This run uses the ASAP7 PDK with modified .lib files. The gates' delay, capacitance and power values were changed, so the results differ from those of the original ASAP7. The other PDK files (.lef, .gds, wire RC) are unchanged.

$ cat src/rtl/alu_mul_seq.sv
// alu_mul_seq: sequences an external single-cycle ALU through shift-and-add
// iterations to form the low 32 bits of an unsigned a*b.
// Build option MUL_EARLY_EXIT_EN: when defined, the loop stops as soon as the
// remaining multiplier is zero. Otherwise a 6-bit iteration counter forces all
// 32 bits to be processed, which gives a data-independent loop count.
module alu_mul_seq (
  input  logic        clk,
  input  logic        rst,
  input  logic        start,
  input  logic [31:0] a,
  input  logic [31:0] b,
  output logic        busy,
  output logic        done,
  output logic [31:0] result,
  output logic [31:0] alu_opA,
  output logic [31:0] alu_opB,
  output logic [5:0]  alu_op,
  output logic [4:0]  alu_shamt,
  input  logic [31:0] alu_res
);

  localparam logic [5:0] OP_ADD = 6'b100_000;
  localparam logic [5:0] OP_SLL = 6'b000_000;
  localparam logic [5:0] OP_SRL = 6'b000_010;
  localparam logic [5:0] OP_NOP = 6'b111_111;

  typedef enum logic [2:0] {
    S_IDLE, S_TEST, S_ADD, S_SHL, S_SHR, S_DONE
  } state_e;

  state_e      state_q, state_d;
  logic [31:0] acc_q, acc_d;
  logic [31:0] mcand_q, mcand_d;
  logic [31:0] mplier_q, mplier_d;
  logic [31:0] result_q, result_d;
  logic        iter_done;

`ifdef MUL_EARLY_EXIT_EN
  // Nothing left to add once every remaining multiplier bit is zero.
  assign iter_done = (mplier_q == '0);
`else
  logic [5:0] cnt_q, cnt_d;
  // Exit only after all 32 multiplier bits have been shifted out.
  assign iter_done = (cnt_q == 6'd32);
`endif

  // State register and datapath flops, synchronous active-high reset.
  always_ff @(posedge clk) begin
    if (rst) begin
      state_q  <= S_IDLE;
      acc_q    <= '0;
      mcand_q  <= '0;
      mplier_q <= '0;
      result_q <= '0;
`ifndef MUL_EARLY_EXIT_EN
      cnt_q    <= '0;
`endif
    end else begin
      state_q  <= state_d;
      acc_q    <= acc_d;
      mcand_q  <= mcand_d;
      mplier_q <= mplier_d;
      result_q <= result_d;
`ifndef MUL_EARLY_EXIT_EN
      cnt_q    <= cnt_d;
`endif
    end
  end

  // Next-state and register-update logic; ALU results land on the same edge.
  always_comb begin
    state_d  = state_q;
    acc_d    = acc_q;
    mcand_d  = mcand_q;
    mplier_d = mplier_q;
    result_d = result_q;
`ifndef MUL_EARLY_EXIT_EN
    cnt_d    = cnt_q;
`endif
    case (state_q)
      S_IDLE: begin
        if (start) begin
          acc_d    = '0;
          mcand_d  = a;
          mplier_d = b;
          result_d = '0;
`ifndef MUL_EARLY_EXIT_EN
          cnt_d    = '0;
`endif
          state_d  = S_TEST;
        end
      end
      S_TEST: begin
        if (iter_done)        state_d = S_DONE;
        else if (mplier_q[0]) state_d = S_ADD;
        else                  state_d = S_SHL;
      end
      S_ADD: begin
        acc_d   = alu_res;
        state_d = S_SHL;
      end
      S_SHL: begin
        mcand_d = alu_res;
        state_d = S_SHR;
      end
      S_SHR: begin
        mplier_d = alu_res;
`ifndef MUL_EARLY_EXIT_EN
        cnt_d    = cnt_q + 6'd1;
`endif
        state_d  = S_TEST;
      end
      S_DONE: begin
        result_d = acc_q;
        state_d  = S_IDLE;
      end
      default: state_d = S_IDLE;
    endcase
  end

  // Moore outputs: handshake and ALU request decoded from state and registers.
  always_comb begin
    busy      = (state_q != S_IDLE);
    done      = (state_q == S_DONE);
    result    = result_q;
    alu_opA   = '0;
    alu_opB   = '0;
    alu_op    = OP_NOP;
    alu_shamt = '0;
    case (state_q)
      S_ADD: begin
        alu_opA = acc_q;
        alu_opB = mcand_q;
        alu_op  = OP_ADD;
      end
      S_SHL: begin
        alu_opB   = mcand_q;
        alu_op    = OP_SLL;
        alu_shamt = 5'd1;
      end
      S_SHR: begin
        alu_opB   = mplier_q;
        alu_op    = OP_SRL;
        alu_shamt = 5'd1;
      end
      default: ;
    endcase
  end

endmodule

$ cat config.mk
export PLATFORM = asap7
export DESIGN_NAME = alu_mul_seq
export DESIGN_NICKNAME = d
export VERILOG_FILES = /design/src/rtl/alu_mul_seq.sv
export SDC_FILE = /design/constraint.sdc
export NUM_CORES = 1
export LEC_CHECK = 0
export ABC_AREA = 0
export ABC_CLOCK_PERIOD_IN_PS = 290
export BUFFER_PORTS_ARGS = -buffer_cell BUFx4_ASAP7_75t_R
export CAP_MARGIN = 20
export CORE_UTILIZATION = 50
export CORNER = WC
export DETAILED_ROUTE_END_ITERATION = 7
export PLACE_DENSITY = 0.79
export SLEW_MARGIN = 20
export SYNTH_ARGS = -nofsm -noshare
export SYNTH_HDL_FRONTEND = slang
export SYNTH_SLANG_ARGS = --single-unit
export WC_NLDM_LIB_FILES = /design/modified/asap7sc7p5t_AO_RVT_SS_nldm_211120.lib /design/modified/asap7sc7p5t_INVBUF_RVT_SS_nldm_220122.lib /design/modified/asap7sc7p5t_OA_RVT_SS_nldm_211120.lib /design/modified/asap7sc7p5t_SIMPLE_RVT_SS_nldm_211120.lib /design/modified/asap7sc7p5t_SEQ_RVT_SS_nldm_220123.lib
$ cat constraint.sdc
# times in ps, capacitances in fF
create_clock -name clk -period 290 [get_ports clk]
set_clock_uncertainty 15 [all_clocks]
set_input_delay 29 -clock clk [delete_from_list [all_inputs] [get_ports clk]]
set_output_delay 29 -clock clk [all_outputs]
set_load 10 [all_outputs]
$ cat asap7_excerpts/config.mk
# Excerpt of asap7/config.mk
# The design's config.mk overrides what is set with ?=.
export DONT_USE_CELLS          = *x1p*_ASAP7* *xp*_ASAP7*
export DONT_USE_CELLS          += SDF* ICG*
export IO_PLACER_H             ?= M4
export IO_PLACER_V             ?= M5
export PLACE_DENSITY ?= 0.60
export MIN_ROUTING_LAYER       ?= M2
export MIN_CLK_ROUTING_LAYER   ?= M4
export MAX_ROUTING_LAYER       ?= M7
$ cat asap7_excerpts/tech.lef
# Excerpt of asap7/lef/asap7_tech_1x_201209.lef
LAYER M2
  TYPE ROUTING ;
  DIRECTION HORIZONTAL ;
  WIDTH 0.018 ;
  PITCH 0.045 0.036 ;
END M2
LAYER M3
  TYPE ROUTING ;
  DIRECTION VERTICAL ;
  PITCH 0.036 ;
  WIDTH 0.018 ;
END M3
LAYER M4
  TYPE ROUTING ;
  DIRECTION HORIZONTAL ;
  PITCH 0.048 ;
  WIDTH 0.024 ;
END M4
LAYER M5
  TYPE ROUTING ;
  DIRECTION VERTICAL ;
  PITCH 0.048 ;
  WIDTH 0.024 ;
END M5
LAYER M6
  TYPE ROUTING ;
  DIRECTION HORIZONTAL ;
  PITCH 0.064 ;
  WIDTH 0.032 ;
END M6
LAYER M7
  TYPE ROUTING ;
  DIRECTION VERTICAL ;
  PITCH 0.064 ;
  WIDTH 0.032 ;
  TYPE ROUTING ;
  DIRECTION VERTICAL ;
END M7
# Excerpt of asap7/lef/asap7sc7p5t_28_R_1x_220121a.lef
SITE asap7sc7p5t
  CLASS CORE ;
  SIZE 0.054 BY 0.270 ;
END asap7sc7p5t
$ cat asap7_excerpts/setRC.tcl
# Excerpt of asap7/setRC.tcl
# Resistance in kohm and capacitance in fF, per um of wire. Final timing uses extracted values instead.
set_layer_rc -layer M2 -resistance 4.62311E-02 -capacitance 1.84542E-01
set_layer_rc -layer M3 -resistance 3.63251E-02 -capacitance 1.53955E-01
set_layer_rc -layer M4 -resistance 2.03083E-02 -capacitance 1.89434E-01
set_layer_rc -layer M5 -resistance 1.93005E-02 -capacitance 1.71593E-01
set_layer_rc -layer M6 -resistance 1.18619E-02 -capacitance 1.76146E-01
set_layer_rc -layer M7 -resistance 1.25311E-02 -capacitance 1.47030E-01
set_wire_rc -signal -resistance 3.23151E-02 -capacitance 1.73323E-01
set_wire_rc -clock -resistance 5.13971E-02 -capacitance 1.44549E-01
$ cat asap7_excerpts/modified/cells.lib
/* Modified .lib (not the original ASAP7 values) */
/* An excerpt, not the whole library; the values are the modified ones that the flow read. Cells:
   for some kinds of gate, the type with the most total area after synthesis (run 1). It also covers
   part of the worst setup path after layout (run 1). Some of that path's arcs have their delay
   table, with only the index points near the path's slews and loads. The other tables are samples,
   cut to their first index points. Units and nominal conditions, the same in each file, are given
   once. Other cells, attributes and tables are omitted. */
/* /design/modified/asap7sc7p5t_AO_RVT_SS_nldm_211120.lib (modified) */
library (asap7sc7p5t_AO_RVT_SS_nldm_211120) {
  delay_model : table_lookup;
  capacitive_load_unit (1,ff);
  leakage_power_unit : "1pW";
  time_unit : "1ps";
  voltage_unit : "1V";
  input_threshold_pct_fall : 50;
  input_threshold_pct_rise : 50;
  nom_voltage : 0.63;
  output_threshold_pct_fall : 50;
  output_threshold_pct_rise : 50;
  slew_lower_threshold_pct_fall : 10;
  slew_lower_threshold_pct_rise : 10;
  slew_upper_threshold_pct_fall : 90;
  slew_upper_threshold_pct_rise : 90;
  lu_table_template (delay_template_7x7_x1) {
    variable_1 : input_net_transition;
    variable_2 : total_output_net_capacitance;
  }
  cell (AO21x1_ASAP7_75t_R) {
    area : 0.08748;
    leakage_power () {
      value : 606.317;
    }
    pin (Y) {
      direction : output;
      function : "(A1 * A2) + (B)";
      timing () {
        related_pin : "A1";
        timing_sense : positive_unate;
        timing_type : combinational;
        cell_rise (delay_template_7x7_x1) {
          index_1 ("5, 10");
          index_2 ("0.72, 1.44");
          values ( \
            "14.4729, 17.5527", \
            "15.2136, 18.2951" \
          );
        }
      }
    }
    pin (A1) {
      direction : input;
      capacitance : 0.45791;
      rise_capacitance : 0.45791;
      fall_capacitance : 0.451283;
    }
    pin (A2) {
      direction : input;
      capacitance : 0.470144;
      rise_capacitance : 0.469932;
      fall_capacitance : 0.470144;
    }
    pin (B) {
      direction : input;
      capacitance : 0.470935;
      rise_capacitance : 0.467553;
      fall_capacitance : 0.470935;
    }
  }
}
/* /design/modified/asap7sc7p5t_INVBUF_RVT_SS_nldm_220122.lib (modified) */
library (asap7sc7p5t_INVBUF_RVT_SS_nldm_211120) {
  lu_table_template (delay_template_7x7_x1) {
    variable_1 : input_net_transition;
    variable_2 : total_output_net_capacitance;
  }
  cell (BUFx12f_ASAP7_75t_R) {
    area : 0.26244;
    pin (Y) {
      direction : output;
      function : "A";
      timing () {
        related_pin : "A";
        timing_sense : positive_unate;
        timing_type : combinational;
        cell_fall (delay_template_7x7_x1) {
          index_1 ("5, 10, 20, 40, 80");
          index_2 ("5.76, 11.52, 23.04, 46.08");
          values ( \
            "16.3473, 18.7563, 22.7472, 29.8088", \
            "17.594, 19.9886, 24.037, 31.0915", \
            "20.0509, 22.4527, 26.4572, 33.5266", \
            "24.7746, 27.2315, 31.2614, 38.3443", \
            "31.6485, 34.2372, 38.4628, 45.6763" \
          );
        }
      }
    }
    pin (A) {
      direction : input;
      capacitance : 1.78415;
      rise_capacitance : 1.78415;
      fall_capacitance : 1.78335;
    }
  }
  cell (BUFx2_ASAP7_75t_R) {
    area : 0.0729;
    leakage_power () {
      value : 980.668;
    }
    pin (Y) {
      direction : output;
      function : "A";
    }
    pin (A) {
      direction : input;
      capacitance : 0.41533;
      rise_capacitance : 0.41533;
      fall_capacitance : 0.415227;
    }
  }
  cell (BUFx6f_ASAP7_75t_R) {
    area : 0.1458;
    pin (Y) {
      direction : output;
      function : "A";
      timing () {
        related_pin : "A";
        timing_sense : positive_unate;
        timing_type : combinational;
        cell_fall (delay_template_7x7_x1) {
          index_1 ("40, 80");
          index_2 ("2.88, 5.76");
          values ( \
            "24.6253, 26.9764", \
            "31.6163, 34.1442" \
          );
        }
      }
    }
    pin (A) {
      direction : input;
      capacitance : 0.917777;
      rise_capacitance : 0.917777;
      fall_capacitance : 0.916776;
    }
  }
  cell (INVx1_ASAP7_75t_R) {
    area : 0.04374;
    leakage_power () {
      value : 289.935;
    }
    pin (Y) {
      direction : output;
      function : "!A";
      timing () {
        related_pin : "A";
        timing_sense : negative_unate;
        timing_type : combinational;
        cell_rise (delay_template_7x7_x1) {
          index_1 ("5, 10");
          index_2 ("0.72, 1.44");
          values ( \
            "7.55138, 11.1137", \
            "8.89618, 12.4831" \
          );
        }
      }
    }
    pin (A) {
      direction : input;
      capacitance : 0.584554;
      rise_capacitance : 0.584554;
      fall_capacitance : 0.583893;
    }
  }
}
/* /design/modified/asap7sc7p5t_OA_RVT_SS_nldm_211120.lib (modified) */
library (asap7sc7p5t_OA_RVT_SS_nldm_211120) {
  lu_table_template (delay_template_7x7_x1) {
    variable_1 : input_net_transition;
    variable_2 : total_output_net_capacitance;
  }
  power_lut_template (power_template_7x7_x1) {
    variable_1 : input_transition_time;
    variable_2 : total_output_net_capacitance;
  }
  cell (OAI22x1_ASAP7_75t_R) {
    area : 0.1458;
    leakage_power () {
      value : 843.196;
    }
    pin (Y) {
      direction : output;
      function : "(!A1 * !A2) + (!B1 * !B2)";
      timing () {
        related_pin : "A1";
        timing_sense : negative_unate;
        timing_type : combinational;
        cell_rise (delay_template_7x7_x1) {
          index_1 ("5, 10, 20");
          index_2 ("0.72, 1.44");
          values ( \
            "14.3191, 18.7502", \
            "15.4286, 19.908", \
            "17.617, 22.0745" \
          );
        }
      }
      internal_power () {
        related_pin : "B2";
        when : "(!A1 * A2 * !B1)";
        rise_power (power_template_7x7_x1) {
          index_1 ("5, 10, 20");
          index_2 ("0.72, 1.44");
          values ( \
            "0.177836, 0.1784", \
            "0.175668, 0.175956", \
            "0.173855, 0.17324" \
          );
        }
      }
    }
    pin (A1) {
      direction : input;
      capacitance : 0.917327;
      rise_capacitance : 0.910003;
      fall_capacitance : 0.917327;
    }
    pin (A2) {
      direction : input;
      capacitance : 1.04605;
      rise_capacitance : 1.04605;
      fall_capacitance : 1.04419;
    }
    pin (B1) {
      direction : input;
      capacitance : 0.837162;
      rise_capacitance : 0.837162;
      fall_capacitance : 0.834829;
    }
    pin (B2) {
      direction : input;
      capacitance : 0.965777;
      rise_capacitance : 0.965777;
      fall_capacitance : 0.95551;
    }
  }
}
/* /design/modified/asap7sc7p5t_SIMPLE_RVT_SS_nldm_211120.lib (modified) */
library (asap7sc7p5t_SIMPLE_RVT_SS_nldm_211120) {
  lu_table_template (delay_template_7x7_x1) {
    variable_1 : input_net_transition;
    variable_2 : total_output_net_capacitance;
  }
  power_lut_template (power_template_7x7_x1) {
    variable_1 : input_transition_time;
    variable_2 : total_output_net_capacitance;
  }
  cell (AND2x4_ASAP7_75t_R) {
    area : 0.1458;
    leakage_power () {
      value : 1580.92;
    }
    pin (Y) {
      direction : output;
      function : "(A * B)";
      timing () {
        related_pin : "A";
        timing_sense : positive_unate;
        timing_type : combinational;
        cell_fall (delay_template_7x7_x1) {
          index_1 ("40, 80");
          index_2 ("2.88, 5.76, 11.52");
          values ( \
            "36.2261, 40.2947, 47.2616", \
            "46.5817, 50.8748, 58.0505" \
          );
        }
      }
    }
    pin (A) {
      direction : input;
      capacitance : 0.790835;
      rise_capacitance : 0.790835;
      fall_capacitance : 0.774611;
    }
    pin (B) {
      direction : input;
      capacitance : 0.759345;
      rise_capacitance : 0.758897;
      fall_capacitance : 0.759345;
    }
  }
  cell (MAJx2_ASAP7_75t_R) {
    area : 0.13122;
    leakage_power () {
      value : 2044.89;
    }
    pin (Y) {
      direction : output;
      function : "(A * B) + (A * C) + (B * C)";
      timing () {
        related_pin : "A";
        timing_sense : positive_unate;
        timing_type : combinational;
        cell_rise (delay_template_7x7_x1) {
          index_1 ("5, 10, 20");
          index_2 ("1.44, 2.88, 5.76");
          values ( \
            "36.1494, 42.8634, 54.4902", \
            "37.8884, 44.5837, 56.2246", \
            "41.533, 48.2137, 59.8324" \
          );
        }
      }
    }
    pin (A) {
      direction : input;
      capacitance : 0.389116;
      rise_capacitance : 0.388916;
      fall_capacitance : 0.389116;
    }
    pin (B) {
      direction : input;
      capacitance : 0.732361;
      rise_capacitance : 0.726481;
      fall_capacitance : 0.732361;
    }
    pin (C) {
      direction : input;
      capacitance : 0.617835;
      rise_capacitance : 0.617835;
      fall_capacitance : 0.61664;
    }
  }
  cell (NAND2x1_ASAP7_75t_R) {
    area : 0.08748;
    leakage_power () {
      value : 397.761;
    }
    pin (Y) {
      direction : output;
      function : "(!A) + (!B)";
      internal_power () {
        related_pin : "B";
        rise_power (power_template_7x7_x1) {
          index_1 ("5, 10");
          index_2 ("0.72, 1.44, 2.88");
          values ( \
            "0.105287, 0.10858, 0.110976", \
            "0.100963, 0.105087, 0.107943" \
          );
        }
      }
    }
    pin (A) {
      direction : input;
      capacitance : 0.91565;
      rise_capacitance : 0.91565;
      fall_capacitance : 0.883496;
    }
    pin (B) {
      direction : input;
      capacitance : 0.9152;
      rise_capacitance : 0.915108;
      fall_capacitance : 0.9152;
    }
  }
  cell (NAND2x2_ASAP7_75t_R) {
    area : 0.1458;
    pin (Y) {
      direction : output;
      function : "(!A) + (!B)";
      timing () {
        related_pin : "B";
        timing_sense : negative_unate;
        timing_type : combinational;
        cell_rise (delay_template_7x7_x1) {
          index_1 ("5, 10");
          index_2 ("1.44, 2.88");
          values ( \
            "9.54036, 13.2726", \
            "10.8169, 14.5828" \
          );
        }
      }
    }
    pin (A) {
      direction : input;
      capacitance : 1.77331;
      rise_capacitance : 1.77331;
      fall_capacitance : 1.71303;
    }
    pin (B) {
      direction : input;
      capacitance : 1.89184;
      rise_capacitance : 1.89184;
      fall_capacitance : 1.88955;
    }
  }
  cell (NOR2x1_ASAP7_75t_R) {
    area : 0.08748;
    leakage_power () {
      value : 892.67;
    }
    pin (Y) {
      direction : output;
      function : "(!A * !B)";
    }
    pin (A) {
      direction : input;
      capacitance : 0.883793;
      rise_capacitance : 0.858306;
      fall_capacitance : 0.883793;
    }
    pin (B) {
      direction : input;
      capacitance : 0.898315;
      rise_capacitance : 0.898315;
      fall_capacitance : 0.896695;
    }
  }
  cell (NOR2x2_ASAP7_75t_R) {
    area : 0.1458;
    pin (Y) {
      direction : output;
      function : "(!A * !B)";
      timing () {
        related_pin : "B";
        timing_sense : negative_unate;
        timing_type : combinational;
        cell_fall (delay_template_7x7_x1) {
          index_1 ("20, 40");
          index_2 ("5.76, 11.52");
          values ( \
            "22.0416, 33.8159", \
            "28.3023, 39.9935" \
          );
        }
      }
    }
    pin (A) {
      direction : input;
      capacitance : 1.70152;
      rise_capacitance : 1.65303;
      fall_capacitance : 1.70152;
    }
    pin (B) {
      direction : input;
      capacitance : 1.81159;
      rise_capacitance : 1.81159;
      fall_capacitance : 1.80922;
    }
  }
  cell (OR2x2_ASAP7_75t_R) {
    area : 0.08748;
    leakage_power () {
      value : 1068.67;
    }
    pin (Y) {
      direction : output;
      function : "(A) + (B)";
      timing () {
        related_pin : "A";
        timing_sense : positive_unate;
        timing_type : combinational;
        cell_rise (delay_template_7x7_x1) {
          index_1 ("5, 10");
          index_2 ("1.44, 2.88");
          values ( \
            "20.6737, 24.8789", \
            "22.166, 26.3673" \
          );
        }
      }
    }
    pin (A) {
      direction : input;
      capacitance : 0.458843;
      rise_capacitance : 0.450704;
      fall_capacitance : 0.458843;
    }
    pin (B) {
      direction : input;
      capacitance : 0.472216;
      rise_capacitance : 0.472216;
      fall_capacitance : 0.471241;
    }
  }
  cell (TIELOx1_ASAP7_75t_R) {
    area : 0.04374;
    leakage_power () {
      value : 1.01891;
    }
    pin (L) {
      direction : output;
      function : "0";
    }
  }
}
/* /design/modified/asap7sc7p5t_SEQ_RVT_SS_nldm_220123.lib (modified) */
library (asap7sc7p5t_SEQ_RVT_SS_nldm_220123) {
  lu_table_template (delay_template_7x7) {
    variable_1 : input_net_transition;
    variable_2 : total_output_net_capacitance;
  }
  power_lut_template (passive_power_template_7x1) {
    variable_1 : input_transition_time;
  }
  cell (DFFHQNx1_ASAP7_75t_R) {
    area : 0.2916;
    leakage_power () {
      value : 1983.39;
    }
    pin (QN) {
      direction : output;
      function : "IQN";
    }
    pin (CLK) {
      direction : input;
      capacitance : 0.37071;
      rise_capacitance : 0.370651;
      fall_capacitance : 0.37071;
      internal_power () {
        when : "(!D * !QN)";
        fall_power (passive_power_template_7x1) {
          index_1 ("5, 10");
          values ( \
            "0.234677, 0.233583" \
          );
        }
      }
    }
    pin (D) {
      direction : input;
      capacitance : 0.435523;
      rise_capacitance : 0.435523;
      fall_capacitance : 0.430485;
    }
    ff (IQN,IQNN) {
      clocked_on : "CLK";
      next_state : "!D";
    }
  }
  cell (DFFHQNx3_ASAP7_75t_R) {
    area : 0.32076;
    pin (QN) {
      direction : output;
      function : "IQN";
      timing () {
        related_pin : "CLK";
        timing_sense : non_unate;
        timing_type : rising_edge;
        cell_fall (delay_template_7x7) {
          index_1 ("10, 20, 40");
          index_2 ("1.44, 2.88");
          values ( \
            "100.238, 107.753", \
            "103.717, 111.238", \
            "110.443, 117.979" \
          );
        }
      }
    }
    pin (CLK) {
      direction : input;
      capacitance : 0.371403;
      rise_capacitance : 0.371403;
      fall_capacitance : 0.370888;
    }
    pin (D) {
      direction : input;
      capacitance : 0.435783;
      rise_capacitance : 0.435783;
      fall_capacitance : 0.430724;
    }
    ff (IQN,IQNN) {
      clocked_on : "CLK";
      next_state : "!D";
    }
  }
}
Results with the modified .lib:
== After elaboration in Yosys (flattened, before gate mapping) ==
Cells that the tools add are included.

* $add $sub $neg: 1
* Multiplexer cells: 17
* Equal/unequal tests: 7
* Reduce and logical (&&, ||, !) cells: 12

{| class="wikitable"
|+ Operator list
! cell !! number
|-
| 32-bit case mux with 2 select lines || 5
|-
| 32-bit two-way mux || 4
|-
| 6-bit case mux with 3 select lines || 1
|-
| 3-bit case mux with 5 select lines || 1
|-
| 6-bit case mux with 2 select lines || 1
|-
| 2-bit AND reduction || 4
|-
| 2-bit nonzero test || 4
|-
| 6-bit by 1-bit adder with 6-bit output (second input constant) || 1
|-
| 3-bit by 2-bit == test with 1-bit output (second input constant) || 2
|-
| 3-bit == test (second input constant) || 2
|-
| 6-bit == test (second input constant) || 1
|-
| 3-bit two-way mux || 2
|-
| 6-bit two-way mux || 1
|-
| 2-bit OR reduction || 2
|-
| 3-bit by 1-bit == test with 1-bit output (second input constant) || 1
|-
| 3-bit logical NOT || 1
|-
| 3-bit nonzero test || 1
|-
| 1-bit two-way mux || 2
|-
| 2-bit != test (second input constant) || 1
|}

* Bits of input ports: 99
* Word-level logic and storage cells: 43
* Flip-flop bits (word level): 137
* Output and inout port bits: 109

== Logic depth before layout (Yosys ltp) ==
Gate-level depths: netlist (run 1).

* Depth in word-level cells: 3
* Depth in mapped cells: 8
* Gate-level depth less buffers: 4

== Worst setup path before layout (run 1) ==
OpenSTA, ideal clock, no wires.

* Path type: register -> output
* Start: register state_q[0]
* End: output port alu_op[2]
* Arrival time: 333.2 ps
* Slack: -87.2 ps
* Cell stages (with the launch flop): 8
* Path buffers: 4
* Data required time: 246.0 ps
* Path through: DFFHQNx1 -> NAND2x1 -> BUFx3 -> OR2x2 -> BUFx2 -> BUFx2 -> AND2x2 -> BUFx2

* Word-level cells in the longest chain between the ends: 2
* Elaborated cells on any way between the ends: 4
* Classes of those cells: eq/ne: 3; mux: 1

{| class="wikitable"
|+ Ends and longest elaborated chain
! item !! RTL line !! text
|-
| start: declaration || 31 || <nowiki>state_e state_q, state_d;</nowiki>
|-
| start signal: assignment || 59 || <nowiki>state_q <= state_d;</nowiki>
|-
| 3-bit == test / 3-bit by 2-bit == test with 1-bit output (equally long branches) || 130 || <nowiki>case (state_q)</nowiki>
|-
| 6-bit case mux with 3 select lines * || 130 ||
|-
| end: declaration || 17 || <nowiki>output logic [5:0] alu_op,</nowiki>
|}

Mark *: on every way between the ends. The rest lies on a longest branch, timed or not.

== Worst setup path in the final report (run 1) ==
* Start: register state_q[2]
* End: output port alu_opA[20]

* Word-level cells in the longest chain between the ends: 2

{| class="wikitable"
|+ Ends and longest elaborated chain
! item !! RTL line !! text
|-
| 3-bit by 2-bit == test with 1-bit output || 130 ||
|-
| 32-bit two-way mux || 130 ||
|-
| end: declaration || 15 || <nowiki>output logic [31:0] alu_opA,</nowiki>
|}

Every way passes these cells.

== Cells and area after synthesis (run 1), for the excerpt's cell types ==
{| class="wikitable"
|+ Cells by type
! cell !! number !! area of all instances (µm²)
|-
| DFFHQNx1 || 137 || 39.949
|-
| OAI22x1 || 64 || 9.331
|-
| NAND2x1 || 72 || 6.299
|-
| AO21x1 || 69 || 6.036
|-
| BUFx2 || 74 || 5.395
|-
| AND2x4 || 31 || 4.520
|-
| BUFx6f || 25 || 3.645
|-
| INVx1 || 75 || 3.280
|-
| BUFx12f || 5 || 1.312
|-
| NOR2x1 || 4 || 0.350
|-
| OR2x2 || 3 || 0.262
|-
| NAND2x2 || 1 || 0.146
|-
| NOR2x2 || 1 || 0.146
|-
| MAJx2 || 1 || 0.131
|-
| TIELOx1 || 1 || 0.044
|-
| types not in the excerpt (16) || 270 || 28.139
|-
| total || 833 || 108.986
|}

== Worst setup path after layout (run 1), arc by arc ==
Extracted parasitics: loads include the wires, and delays are computed at the effective capacitance, not at the whole load.

* Path type: register -> output
* Clock arrival at the launching flip-flop: 74.6 ps

{| class="wikitable"
|+ Arcs
! cell !! timing arc !! edges !! wire delay to the input (ps) !! input transition (ps) !! load capacitance (fF) !! arc delay (ps) !! arrival at the output (ps)
|-
| DFFHQNx3 || CLK->QN || rise->fall || 0.0 || 14.6 || 1.91 || 104.3 || 178.8
|-
| BUFx6f || A->Y || fall->fall || 0.1 || 45.5 || 2.96 || 25.6 || 204.5
|-
| NAND2x2 || B->Y || fall->rise || 0.2 || 9.2 || 2.44 || 13.1 || 217.9
|-
| NOR2x2 || B->Y || rise->fall || 0.2 || 21.4 || 6.58 || 24.0 || 242.1
|-
| BUFx12f || A->Y || fall->fall || 0.3 || 34.7 || 22.46 || 25.0 || 267.4
|-
| AND2x4 || A->Y || fall->fall || 12.5 || 44.0 || 2.01 || 36.0 || 315.8
|-
| BUFx12f || A->Y || fall->fall || 0.2 || 11.8 || 10.32 || 19.0 || 335.1
|}

* Arrival time: 337.0 ps
* Data required time: 246.0 ps
* Slack: -91.0 ps

Results with the modified .lib:
==> results of run 1 <==
[cells in the final DEF, fill, tap and decap left out, types with 34 or more instances in the layout]
cell type and instances:
AO21x1 67, NAND2x1 61, DFFHQNx1 136, AND2x4 36, BUFx6f 81, OA21x2 34, AND3x1 38, BUFx12f 54
OA211x2 67, OAI22x1 64, BUFx4 131, INVx1 72, BUFx2 94
[registers in the layout, indices dropped and copies added, names as in the netlist]
name,cells
acc_q,32
mplier_q,32
state_q,3
mcand_q,32
cnt_q,6
result,32
[final cells by class]
cell class | count | area (µm²) | share of cell area (%)
clock buffers | 20 | 4.359 | 2.809
clock inverters | 12 | 1.633 | 1.052
tie cells | 4 | 0.1750 | 0.1127
repair buffers | 397 | 49.72 | 32.04
inverters | 75 | 3.339 | 2.151
flip-flops and latches | 137 | 39.98 | 25.76
well taps | 108 | 3.149 | 2.029
multi-input cells | 471 | 52.84 | 34.05
[synth_stat cells (4+ instances only)]
master	number	area share [%]
DFFHQNx1	137	37
BUFx3	39	3.1
AND2x4	31	4.1
INVx1	75	3.0
AND3x1	39	3.1
BUFx6f	25	3.3
OA211x2	67	7.2
OA21x2	34	3.2
BUFx2	74	4.9
AO21x1	69	5.5
OAI22x1	64	8.6
NOR2x1	4	0.32
NAND2x1	72	5.8
BUFx12f	5	1.2
AO22x1	32	3.9
AND2x2	35	2.8
BUFx4f	7	0.75
[cell families (layout without fill, tap and decap cells)]
| logic type | after synthesis | count (layout) |
|---|---|---|
| and+or+nand+nor | 197 | 197 |
| buffers and inverters | 225 | 504 |
| AOI/OAI and AO/OA | 272 | 273 |
| DFF | 137 | 137 |
| other | 1 | 4 |
| adders and majority gates | 1 | 1 |
[power groups by stage]
stage | Clock, mW | Sequential, mW | Combinational, mW
floorplan | 0 | 0.296 | 0.270
global placement | 0 | 0.298 | 0.278
detailed placement | 0 | 0.298 | 0.279
CTS | 0.386 | 0.294 | 0.337
global route | 0.402 | 0.297 | 0.379
finish | 0.385 | 0.295 | 0.365
[how the worst min path moves through the flow]
| stage | startpoint | to | slack [ps] |
|---|---|---|---|
| 2_1_floorplan | start | state_q[0] | 34 |
| 3_3_place_gp | rst | state_q[1] | 42 |
| 3_5_place_dp | rst | state_q[1] | 44 |
| 4_1_cts | a[30] | mcand_q[30] | 0.2 |
| 5_1_grt | alu_res[7] | acc_q[7] | 0.8 |
| 6_report | a[23] | mcand_q[23] | 5 |
[worst max-delay path: stages, from the launching register on]
cell      delay [ps]
DFFHQNx3         104
BUFx6f            26
NAND2x2           13
NOR2x2            24
BUFx12f           25
AND2x4            36
BUFx12f           19
[stage by stage]
step | hold WS [ps] | setup TNS (ps)
after global placement | 41.96 | -2487
after detailed placement | 43.65 | -2956
after global routing | 0.8037 | -10604
after CTS | 0.2395 | -8091
after floorplan | 33.70 | -728.2
final | 5.487 | -9097
[per-layer routing]
metal | GRT usage (%) | wire length (µm) | vias up
M2 | 26.64 | 1042 | 4686
M6 | 0 | 0 | 0
M3 | 24.43 | 1504 | 736
M4 | 4.589 | 355 | 140
M5 | 4.278 | 140 | 0
M1 | - | - | 3317
M7 | 0 | 0 | -
[timing repair]
item                                    in CTS  in global routing
endpoints found under the setup margin     179                184
resized for setup                          250                 66
pin swaps                                   23                 22
hold buffers                                38                 53
setup buffers                               18                  9
gates cloned                                14                 10
hold endpoints to repair                    69                 53
==> metrics.yaml, run 1 <==
clockRootBuffer: "BUFx4"
layout-drive-gt1-share_pct: 56.45
synthDistinctLibCells: 31
synth_comb_area_leader: "compound AO/OA/AOI/OAI gates"
maxSlewViolCount: 0
avgSynthCellArea_um2: 0.1308
crit_required_ps: 246
setup_violations: 177
p_sw_mw: 0.4116
viasPerCell: 7.254
ys.flop_type: "DFFHQNx1"
drtAntennaViolNets: 0
dr.pass1.iters: 4
endpoint_kind: "output pin"
clk_path_buf_depth: 2
tightestPinTransition_ps: 87.33
leakagePower_nw: 1349
sw_frac_of_total_pct: 39.39
dpl_cell_area_um2: 124.8
ios: 208
final-instance-count-excl-fill: 1224
grt_pass1_vias: 7857
power.share.sequential_pct: 28.2
clock_latency_ps: 75
endpoint: "alu_opA[20]"
netlist_instances: 833
cts_max_level: 4
fin_ws_ps: -91.00
worstPathArrival_ps: 337
nNetsFinal: 1202
dr_total_vias: 8879
die_w_um: 16.76
cts_tree: "built"
post_drt_wl_per_cell_um: 2.485
drc_errors: 0
start_util_pct: 50.89
p_per_area_nw_per_um2: 6733
finalPower_mw: 1.045
hold_path_class: "in2reg"
dieArea_um2: 281.0
grt-ovfl-total: 0
path_clk_slew_ps: 15
syn_area_um2: 109.0
fin_crit_ps: 381.0
ys_warn_count: 1
peakVddDrop_mv: 3.446
r2r_cells: 8
grt_max_degree: 41
track_usage_pct: 12.26
wirelength_mm: 3.042
status: "finished with violations"
r2r_setup_slack_ps: -47
path_class: "reg2out"
gp_congestion: 0.5743
combPwrFrac_pct: 34.9
violations: "negative setup slack"
numCtsBuffers: 17
crit_start: "state_q[2]"
synthAdderAreaFrac_pct: 0.1204
maxSlewHeadroom_pct: 72.71
cp-start-kind: "flop"
power_frac_clock_pct: 36.9
yosysSeqAreaShare_pct: 36.66
synth_simple_gate_area_share_pct: 17.82
async_flop_share_pct: 0
p_int_mw: 0.6320
area_growth_syn_to_layout_pct: 42.39
hold_violations: 0
grt_setup_unrepaired: "yes"
clock_sinks: 137
synthXorXnorAreaFrac_pct: 0
grt_pass1_wl_mm: 4.308
reg2reg_to: "cnt_q[3]"
dpl.hpwl_mm: 1.910
reg2reg_from: "state_q[2]"
post-route-util_pct: 72.47
core_region_area_um2: 214.2
hold_depth: 3
portBuffers: 203
dp_cells: 1053
fillers: 873
critPathMaxFanout: 27
die_height_um: 16.76
design_area_um2: 155.2
dp_slack_ps: -25.87
drtIter0Drc: 216
row_count: 54
antenna_cells: 0
fmax_mhz: 2625
synth_compound_area_share_pct: 28.98
max_cap_violations: 0
fin_crit_sh_pct: 131.4
synth_seq_cells: 137
(Power assumes the default switching activity.)
==> run 2, diff against run 1 <==
--- a/config.mk
+++ b/config.mk
@@ -12,7 +12,7 @@
 export CORE_UTILIZATION = 50
 export CORNER = WC
 export DETAILED_ROUTE_END_ITERATION = 7
-export PLACE_DENSITY = 0.79
+export PLACE_DENSITY_LB_ADDON = 0.15
 export SLEW_MARGIN = 20
 export SYNTH_ARGS = -nofsm -noshare
 export SYNTH_HDL_FRONTEND = slang
Results with the modified .lib:
==> run 2 against run 1 <==
  * Design area down 0.24%
  * First-iteration DRC count down 12%
  * Global-route usage up 0.13 points
  * Largest power group is now combinational cells
  * Critical path type unchanged
  * Critical endpoint is now alu_opB[19]
  * The run still ends with negative setup slack unresolved
==> metrics.yaml, run 2 (synthesis gave the netlist of run 1 again) <==
path_class: "reg2out"  # unchanged
row_count: 54  # unchanged
path_clk_slew_ps: 16  # was 15 ps
endpoint_kind: "output pin"  # unchanged
top_layer: "M5"  # unchanged
fmax_mhz: 2671  # was 2625 MHz
worstPathArrival_ps: 330  # was 337 ps
layout-drive-gt1-share_pct: 55.38  # was 56.45%
path_cells: "BUFx6f -> BUFx6f -> NAND2x2 -> BUFx6f -> BUFx12f -> OAI22x1 -> BUFx6f"  # was BUFx6f -> NAND2x2 -> NOR2x2 -> BUFx12f -> AND2x4 -> BUFx12f
critPathTopFamily: "buffers and inverters"  # was flip-flops
crit_required_ps: 246  # about the same
start_util_pct: 50.89  # unchanged
m3_length_mm: 1.494  # was 1.504 mm
track_usage_pct: 12.39  # was 12.26%
r2r_setup_slack_ps: -43  # was -47 ps
dr_total_vias: 9034  # was 8879
viasPerCell: 7.448  # was 7.254
setup_violations: 175  # was 177
die_w_um: 16.76  # unchanged
tightestPinTransition_ps: 101.4  # was 87.33 ps
final_common_cell: "DFFHQNx1"  # unchanged
finalPower_mw: 1.030  # was 1.045 mW
dr.pass1.iters: 4  # unchanged
fin_ws_ps: -84.32  # was -91.00 ps
cp-start-kind: "flop"  # unchanged
post-route-util_pct: 72.30  # was 72.47%
cts_tree: "built"  # unchanged
final_cell_mix: "136 x DFFHQNx1, 132 x BUFx4, 78 x BUFx2, 78 x BUFx6f, 72 x INVx1"  # was 136 x DFFHQNx1, 131 x BUFx4, 94 x BUFx2
wirelength_mm: 3.078  # was 3.042 mm
critPathMaxFanout: 6  # was 27
grt_max_degree: 33  # was 41
slowest_stage: "DFFHQNx3"  # unchanged
grt_pass1_vias: 8092  # was 7857
design_area_um2: 154.8  # was 155.2 µm²
drc_errors: 0  # unchanged
grt-ovfl-total: 0  # unchanged
dpl.hpwl_mm: 1.982  # was 1.910 mm
post_drt_wl_per_cell_um: 2.538  # was 2.485 µm
dieArea_um2: 281.0  # unchanged
die_height_um: 16.76  # unchanged
drtAntennaViolNets: 0  # unchanged
hold_violations: 0  # unchanged
hold_depth: 4  # was 3
leakagePower_nw: 1368  # was 1349 nW
gp_congestion: 0.6006  # was 0.5743
dpl_cell_area_um2: 125.4  # was 124.8 µm²
dp_cells: 1054  # was 1053
cpMostUsedCell: "BUFx6f"  # was BUFx12f
grt_setup_unrepaired: "yes"  # unchanged
peakVddDrop_mv: 3.194  # was 3.446 mV
critical_path_buf_inv_count: 5  # was 3
numCtsBuffers: 17  # unchanged
clockRootBuffer: "BUFx4"  # unchanged
portBuffers: 203  # unchanged
area_growth_syn_to_layout_pct: 42.06  # was 42.39%
maxSlewHeadroom_pct: 68.32  # was 72.71%
core_region_area_um2: 214.2  # unchanged
crit_cells: 7  # was 6
r2r_cells: 9  # was 8
antenna_cells: 0  # unchanged
maxSlewViolCount: 0  # unchanged
wl_m4_um: 356  # was 355 µm
fin_crit_sh_pct: 129.1  # was 131.4%
m2_length_mm: 1.089  # was 1.042 mm
max_cap_violations: 0  # unchanged
status: "finished with violations"  # unchanged
drtIter0Drc: 190  # was 216
ios: 208  # unchanged
nNetsFinal: 1191  # was 1202
clock_sinks: 137  # unchanged
final-instance-count-excl-fill: 1213  # was 1224
clk_path_buf_depth: 2  # unchanged
clock_latency_ps: 75  # about the same
crit_path_max_incr_delay_ps: 103  # was 104 ps
cts_max_level: 4  # unchanged
p_per_area_nw_per_um2: 6650  # was 6733 nW/µm²
fin_crit_ps: 374.3  # was 381.0 ps
violations: "negative setup slack"  # unchanged
hold_path_class: "in2reg"  # unchanged
grt_pass1_wl_mm: 4.385  # was 4.308 mm
[run 2: worst reg2reg max path, stage by stage, from the launching register on]
cell	delay, ps
DFFHQNx3	103
BUFx6f	27
BUFx3	24
BUFx6f	20
AND3x4	31
BUFx3	19
BUFx6f	15
AOI21x1	12
AND3x1	31
AO21x1	17
[run 2: timing repair]
action | 4_1_cts | 5_1_grt
pin swaps | 12 | 42
cloned | 17 | 12
hold buffers | 36 | 39
setup buffers | 16 | 10
hold endpoints to repair | 52 | 39
gates resized for setup | 259 | 58
setup endpoints to repair | 173 | 179
[run 2: final cells by class]
cell class | count | area, µm²
clock buffers | 19 | 3.878
clock inverters | 13 | 1.181
multi-input cells | 471 | 52.27
tie cells | 4 | 0.1750
inverters | 75 | 3.339
flip-flops and latches | 137 | 39.98
well taps | 108 | 3.149
repair buffers | 386 | 50.86
fillers | 933 | 59.33
[run 2: power breakdown]
group	internal, mW	switching, mW
clock	0.182	0.174
sequential	0.263	0.0326
combinational	0.173	0.204
total	0.618	0.410
[run 2: metal layers]
layer  track usage, %  vias up
M1                  -     3296
M2              26.83     4814
M3              25.20      780
M4              4.033      144
M5              4.408        0
M6                  0        0
M7                  0        -
[run 2: through the flow]
step	worst slack, ps	hold WS, ps	setup TNS [ps]
finish	-84.32	4.430	-8671
global route	-95.49	-0.09617	-10071
CTS	-85.65	0.8043	-7183
detailed placement	-24.97	41.18	-2696
global placement	-22.37	41.23	-2265
floorplan	-15.13	33.70	-728.2
[run 2: worst paths after layout]
check	startpoint	end
setup reg to reg	state_q[2]	cnt_q[5]
hold / removal	alu_res[16]	acc_q[16]
hold reg to reg	acc_q[1]	result[1]
setup / recovery	state_q[2]	alu_opB[19]
==> run 3, diff against run 2 <==
--- a/config.mk
+++ b/config.mk
@@ -8,8 +8,7 @@
 export ABC_AREA = 0
 export ABC_CLOCK_PERIOD_IN_PS = 290
 export BUFFER_PORTS_ARGS = -buffer_cell BUFx4_ASAP7_75t_R
-export CAP_MARGIN = 20
-export CORE_UTILIZATION = 50
+export CORE_UTILIZATION = 30
 export CORNER = WC
 export DETAILED_ROUTE_END_ITERATION = 7
 export PLACE_DENSITY_LB_ADDON = 0.15
Results with the modified .lib:
==> run 3 against run 2 <==
  * The flow still finishes with violations (negative setup slack)
  * Sequential power about the same
  * Maximum frequency shrank 0.29%
  * Global-route usage decreased by 3.3 points
  * Design area increased by 1.8%
  * Utilization down 28 points
  * Combinational power is 1% higher
  * Flip-flop and latch count unchanged
  * Die area increased by 58%
  * Routed wire length grew 8.0%
==> metrics.yaml, run 3 (synthesis gave the netlist of run 1 again) <==
endpoint_kind: "output pin"  # unchanged
r2r_cells: 10  # was 9
maxSlewHeadroom_pct: 75.52  # was 68.32%
nNetsFinal: 1211  # was 1191
cpMostUsedCell: "BUFx6f"  # unchanged
portBuffers: 203  # unchanged
setup_violations: 175  # unchanged
clk_path_buf_depth: 2  # unchanged
dp_cells: 1099  # was 1054
crit_required_ps: 246  # about the same
layout-drive-gt1-share_pct: 56.89  # was 55.38%
leakagePower_nw: 1376  # was 1368 nW
crit_path_max_incr_delay_ps: 102  # was 103 ps
status: "finished with violations"  # unchanged
clock_sinks: 137  # unchanged
r2r_setup_slack_ps: -70  # was -43 ps
slowest_stage: "DFFHQNx3"  # unchanged
grt-ovfl-total: 0  # unchanged
worstHoldEndpoint: "mcand_q[27]"  # was acc_q[16]
gp_congestion: 0.5577  # was 0.6006
final-instance-count-excl-fill: 1265  # was 1213
dr.pass1.iters: 4  # unchanged
path_cells: "BUFx6f -> OR2x2 -> BUFx12f -> AND2x6 -> BUFx6f"  # was BUFx6f -> BUFx6f -> NAND2x2 -> BUFx6f -> BUFx12f -> OAI22x1 -> BUFx6f
violations: "negative setup slack"  # unchanged
grt_setup_unrepaired: "yes"  # unchanged
fin_crit_ps: 375.4  # was 374.3 ps
fillers: 1758  # was 933
path_clk_slew_ps: 15  # was 16 ps
numCtsBuffers: 17  # unchanged
reg2reg_to: "mcand_q[6]"  # was cnt_q[5]
viasPerCell: 6.919  # was 7.448
hold_violations: 0  # unchanged
peakVddDrop_mv: 2.972  # was 3.194 mV
maxSlewViolCount: 0  # unchanged
critPathMaxFanout: 18  # was 6
cp-start-kind: "flop"  # unchanged
grt_pass1_wl_mm: 4.829  # was 4.385 mm
reg2reg_from: "state_q[2]"  # unchanged
hold_path_class: "in2reg"  # unchanged
start_util_pct: 30.34  # was 50.89%
antenna_cells: 0  # unchanged
clock_latency_ps: 76  # was 75 ps
track_usage_pct: 9.064  # was 12.39%
final_common_cell: "DFFHQNx1"  # unchanged
fin_ws_ps: -85.41  # was -84.32 ps
wirelength_mm: 3.323  # was 3.078 mm
fmax_mhz: 2664  # was 2671 MHz
max_cap_violations: 0  # unchanged
core_region_area_um2: 359.3  # was 214.2 µm²
row_count: 70  # was 54
hp-start: "a[27]"  # was alu_res[16]
clockRootBuffer: "BUFx4"  # unchanged
grt_pass1_vias: 8030  # was 8092
die_w_um: 21.06  # was 16.76 µm
p_per_area_nw_per_um2: 6900  # was 6650 nW/µm²
worstPathArrival_ps: 331  # was 330 ps
critPathTopFamily: "flip-flops"  # was buffers and inverters
fin_crit_sh_pct: 129.5  # was 129.1%
dieArea_um2: 443.5  # was 281.0 µm²
drc_errors: 0  # unchanged
grt_max_degree: 47  # was 33
tightestPinTransition_ps: 78.32  # was 101.4 ps
area_growth_syn_to_layout_pct: 44.60  # was 42.06%
post_drt_wl_per_cell_um: 2.627  # was 2.538 µm
post-route-util_pct: 43.87  # was 72.30%
drtIter0Drc: 182  # was 190
cts_tree: "built"  # unchanged
final_cell_mix: "136 x DFFHQNx1, 133 x BUFx4, 92 x BUFx2"  # was 136 x DFFHQNx1, 132 x BUFx4, 78 x BUFx2, 78 x BUFx6f, 72 x INVx1
cts_max_level: 4  # unchanged
ios: 208  # unchanged
path_class: "reg2out"  # unchanged
die_height_um: 21.06  # was 16.76 µm
drtAntennaViolNets: 0  # unchanged
dpl.hpwl_mm: 2.245  # was 1.982 mm
hold_depth: 3  # was 4
critical_path_buf_inv_count: 3  # was 5
dr_total_vias: 8752  # was 9034
[run 3: cell types whose count changed in the layout (fill, tap and decap cells not counted), sizes merged]
cell  previous run  this run
BUF            405       429
INV             88        84
[run 3: cell type report]
cell class / count / area (µm²) / share of cell area, %
clock buffer: 23 / 5.263 / 3.340
clock inverter: 9 / 0.7582 / 0.4811
inverter: 75 / 3.353 / 2.128
multi-input combinational: 471 / 52.63 / 33.40
sequential: 137 / 39.98 / 25.37
tap: 140 / 4.082 / 2.590
tie: 4 / 0.1750 / 0.1110
timing repair buffer: 406 / 51.35 / 32.58
[run 3: repair_timing]
| action | in CTS | in global routing |
|---|---|---|
| pin swaps | 14 | 28 |
| setup buffers | 21 | 12 |
| hold endpoints to repair | 41 | 37 |
| gates resized for setup | 277 | 49 |
| setup endpoints to repair | 173 | 207 |
| gates cloned | 21 | 1 |
| hold buffers | 52 | 37 |
[run 3: worst max-delay path by stage]
stage	start	end	depth (start not counted)
after CTS	state_q[2]	alu_opA[7]	7
after global placement	state_q[0]	alu_op[0]	6
after floorplan	state_q[0]	alu_opB[10]	6
after detailed placement	state_q[2]	alu_opA[10]	6
final	state_q[2]	alu_op[4]	5
after global routing	state_q[2]	alu_opA[17]	7
[run 3: tightest hold or removal path, stage by stage]
cell	delay [ps]
BUFx4	23
AO21x1	18
OA211x2	41
[run 3: per-layer routing]
| metal | global-route usage, % | vias to the layer above | routed length [µm] |
|---|---|---|---|
| M3 | 17.68 | 473 | 1562 |
| M4 | 3.047 | 110 | 254 |
| M7 | 0 | - | 0 |
| M1 | - | 3336 | - |
| M5 | 1.961 | 0 | 91 |
| M2 | 21.50 | 4833 | 1414 |
| M6 | 0 | 0 | 0 |
[run 3: metrics by stage]
stage | area [µm²] | hold WS, ps | worst slack [ps] | power (mW) | TNS [ps]
after floorplan | 111.1 | 33.70 | -15.13 | 0.5658 | -728.2
after global placement | 127.3 | 40.74 | -19.84 | 0.5968 | -2394
after detailed placement | 127.3 | 41.47 | -21.38 | 0.5960 | -2438
after CTS | 153.0 | 0.1540 | -87.22 | 1.081 | -10928
after global routing | 157.6 | 0.03481 | -94.67 | 1.130 | -11673
final | 157.6 | 4.701 | -85.41 | 1.087 | -10181
[run 3: where the power goes]
part           total [mW]  switching, mW  internal, mW
combinational       0.383          0.207         0.175
sequential          0.295         0.0310         0.263
clock               0.410          0.170         0.239
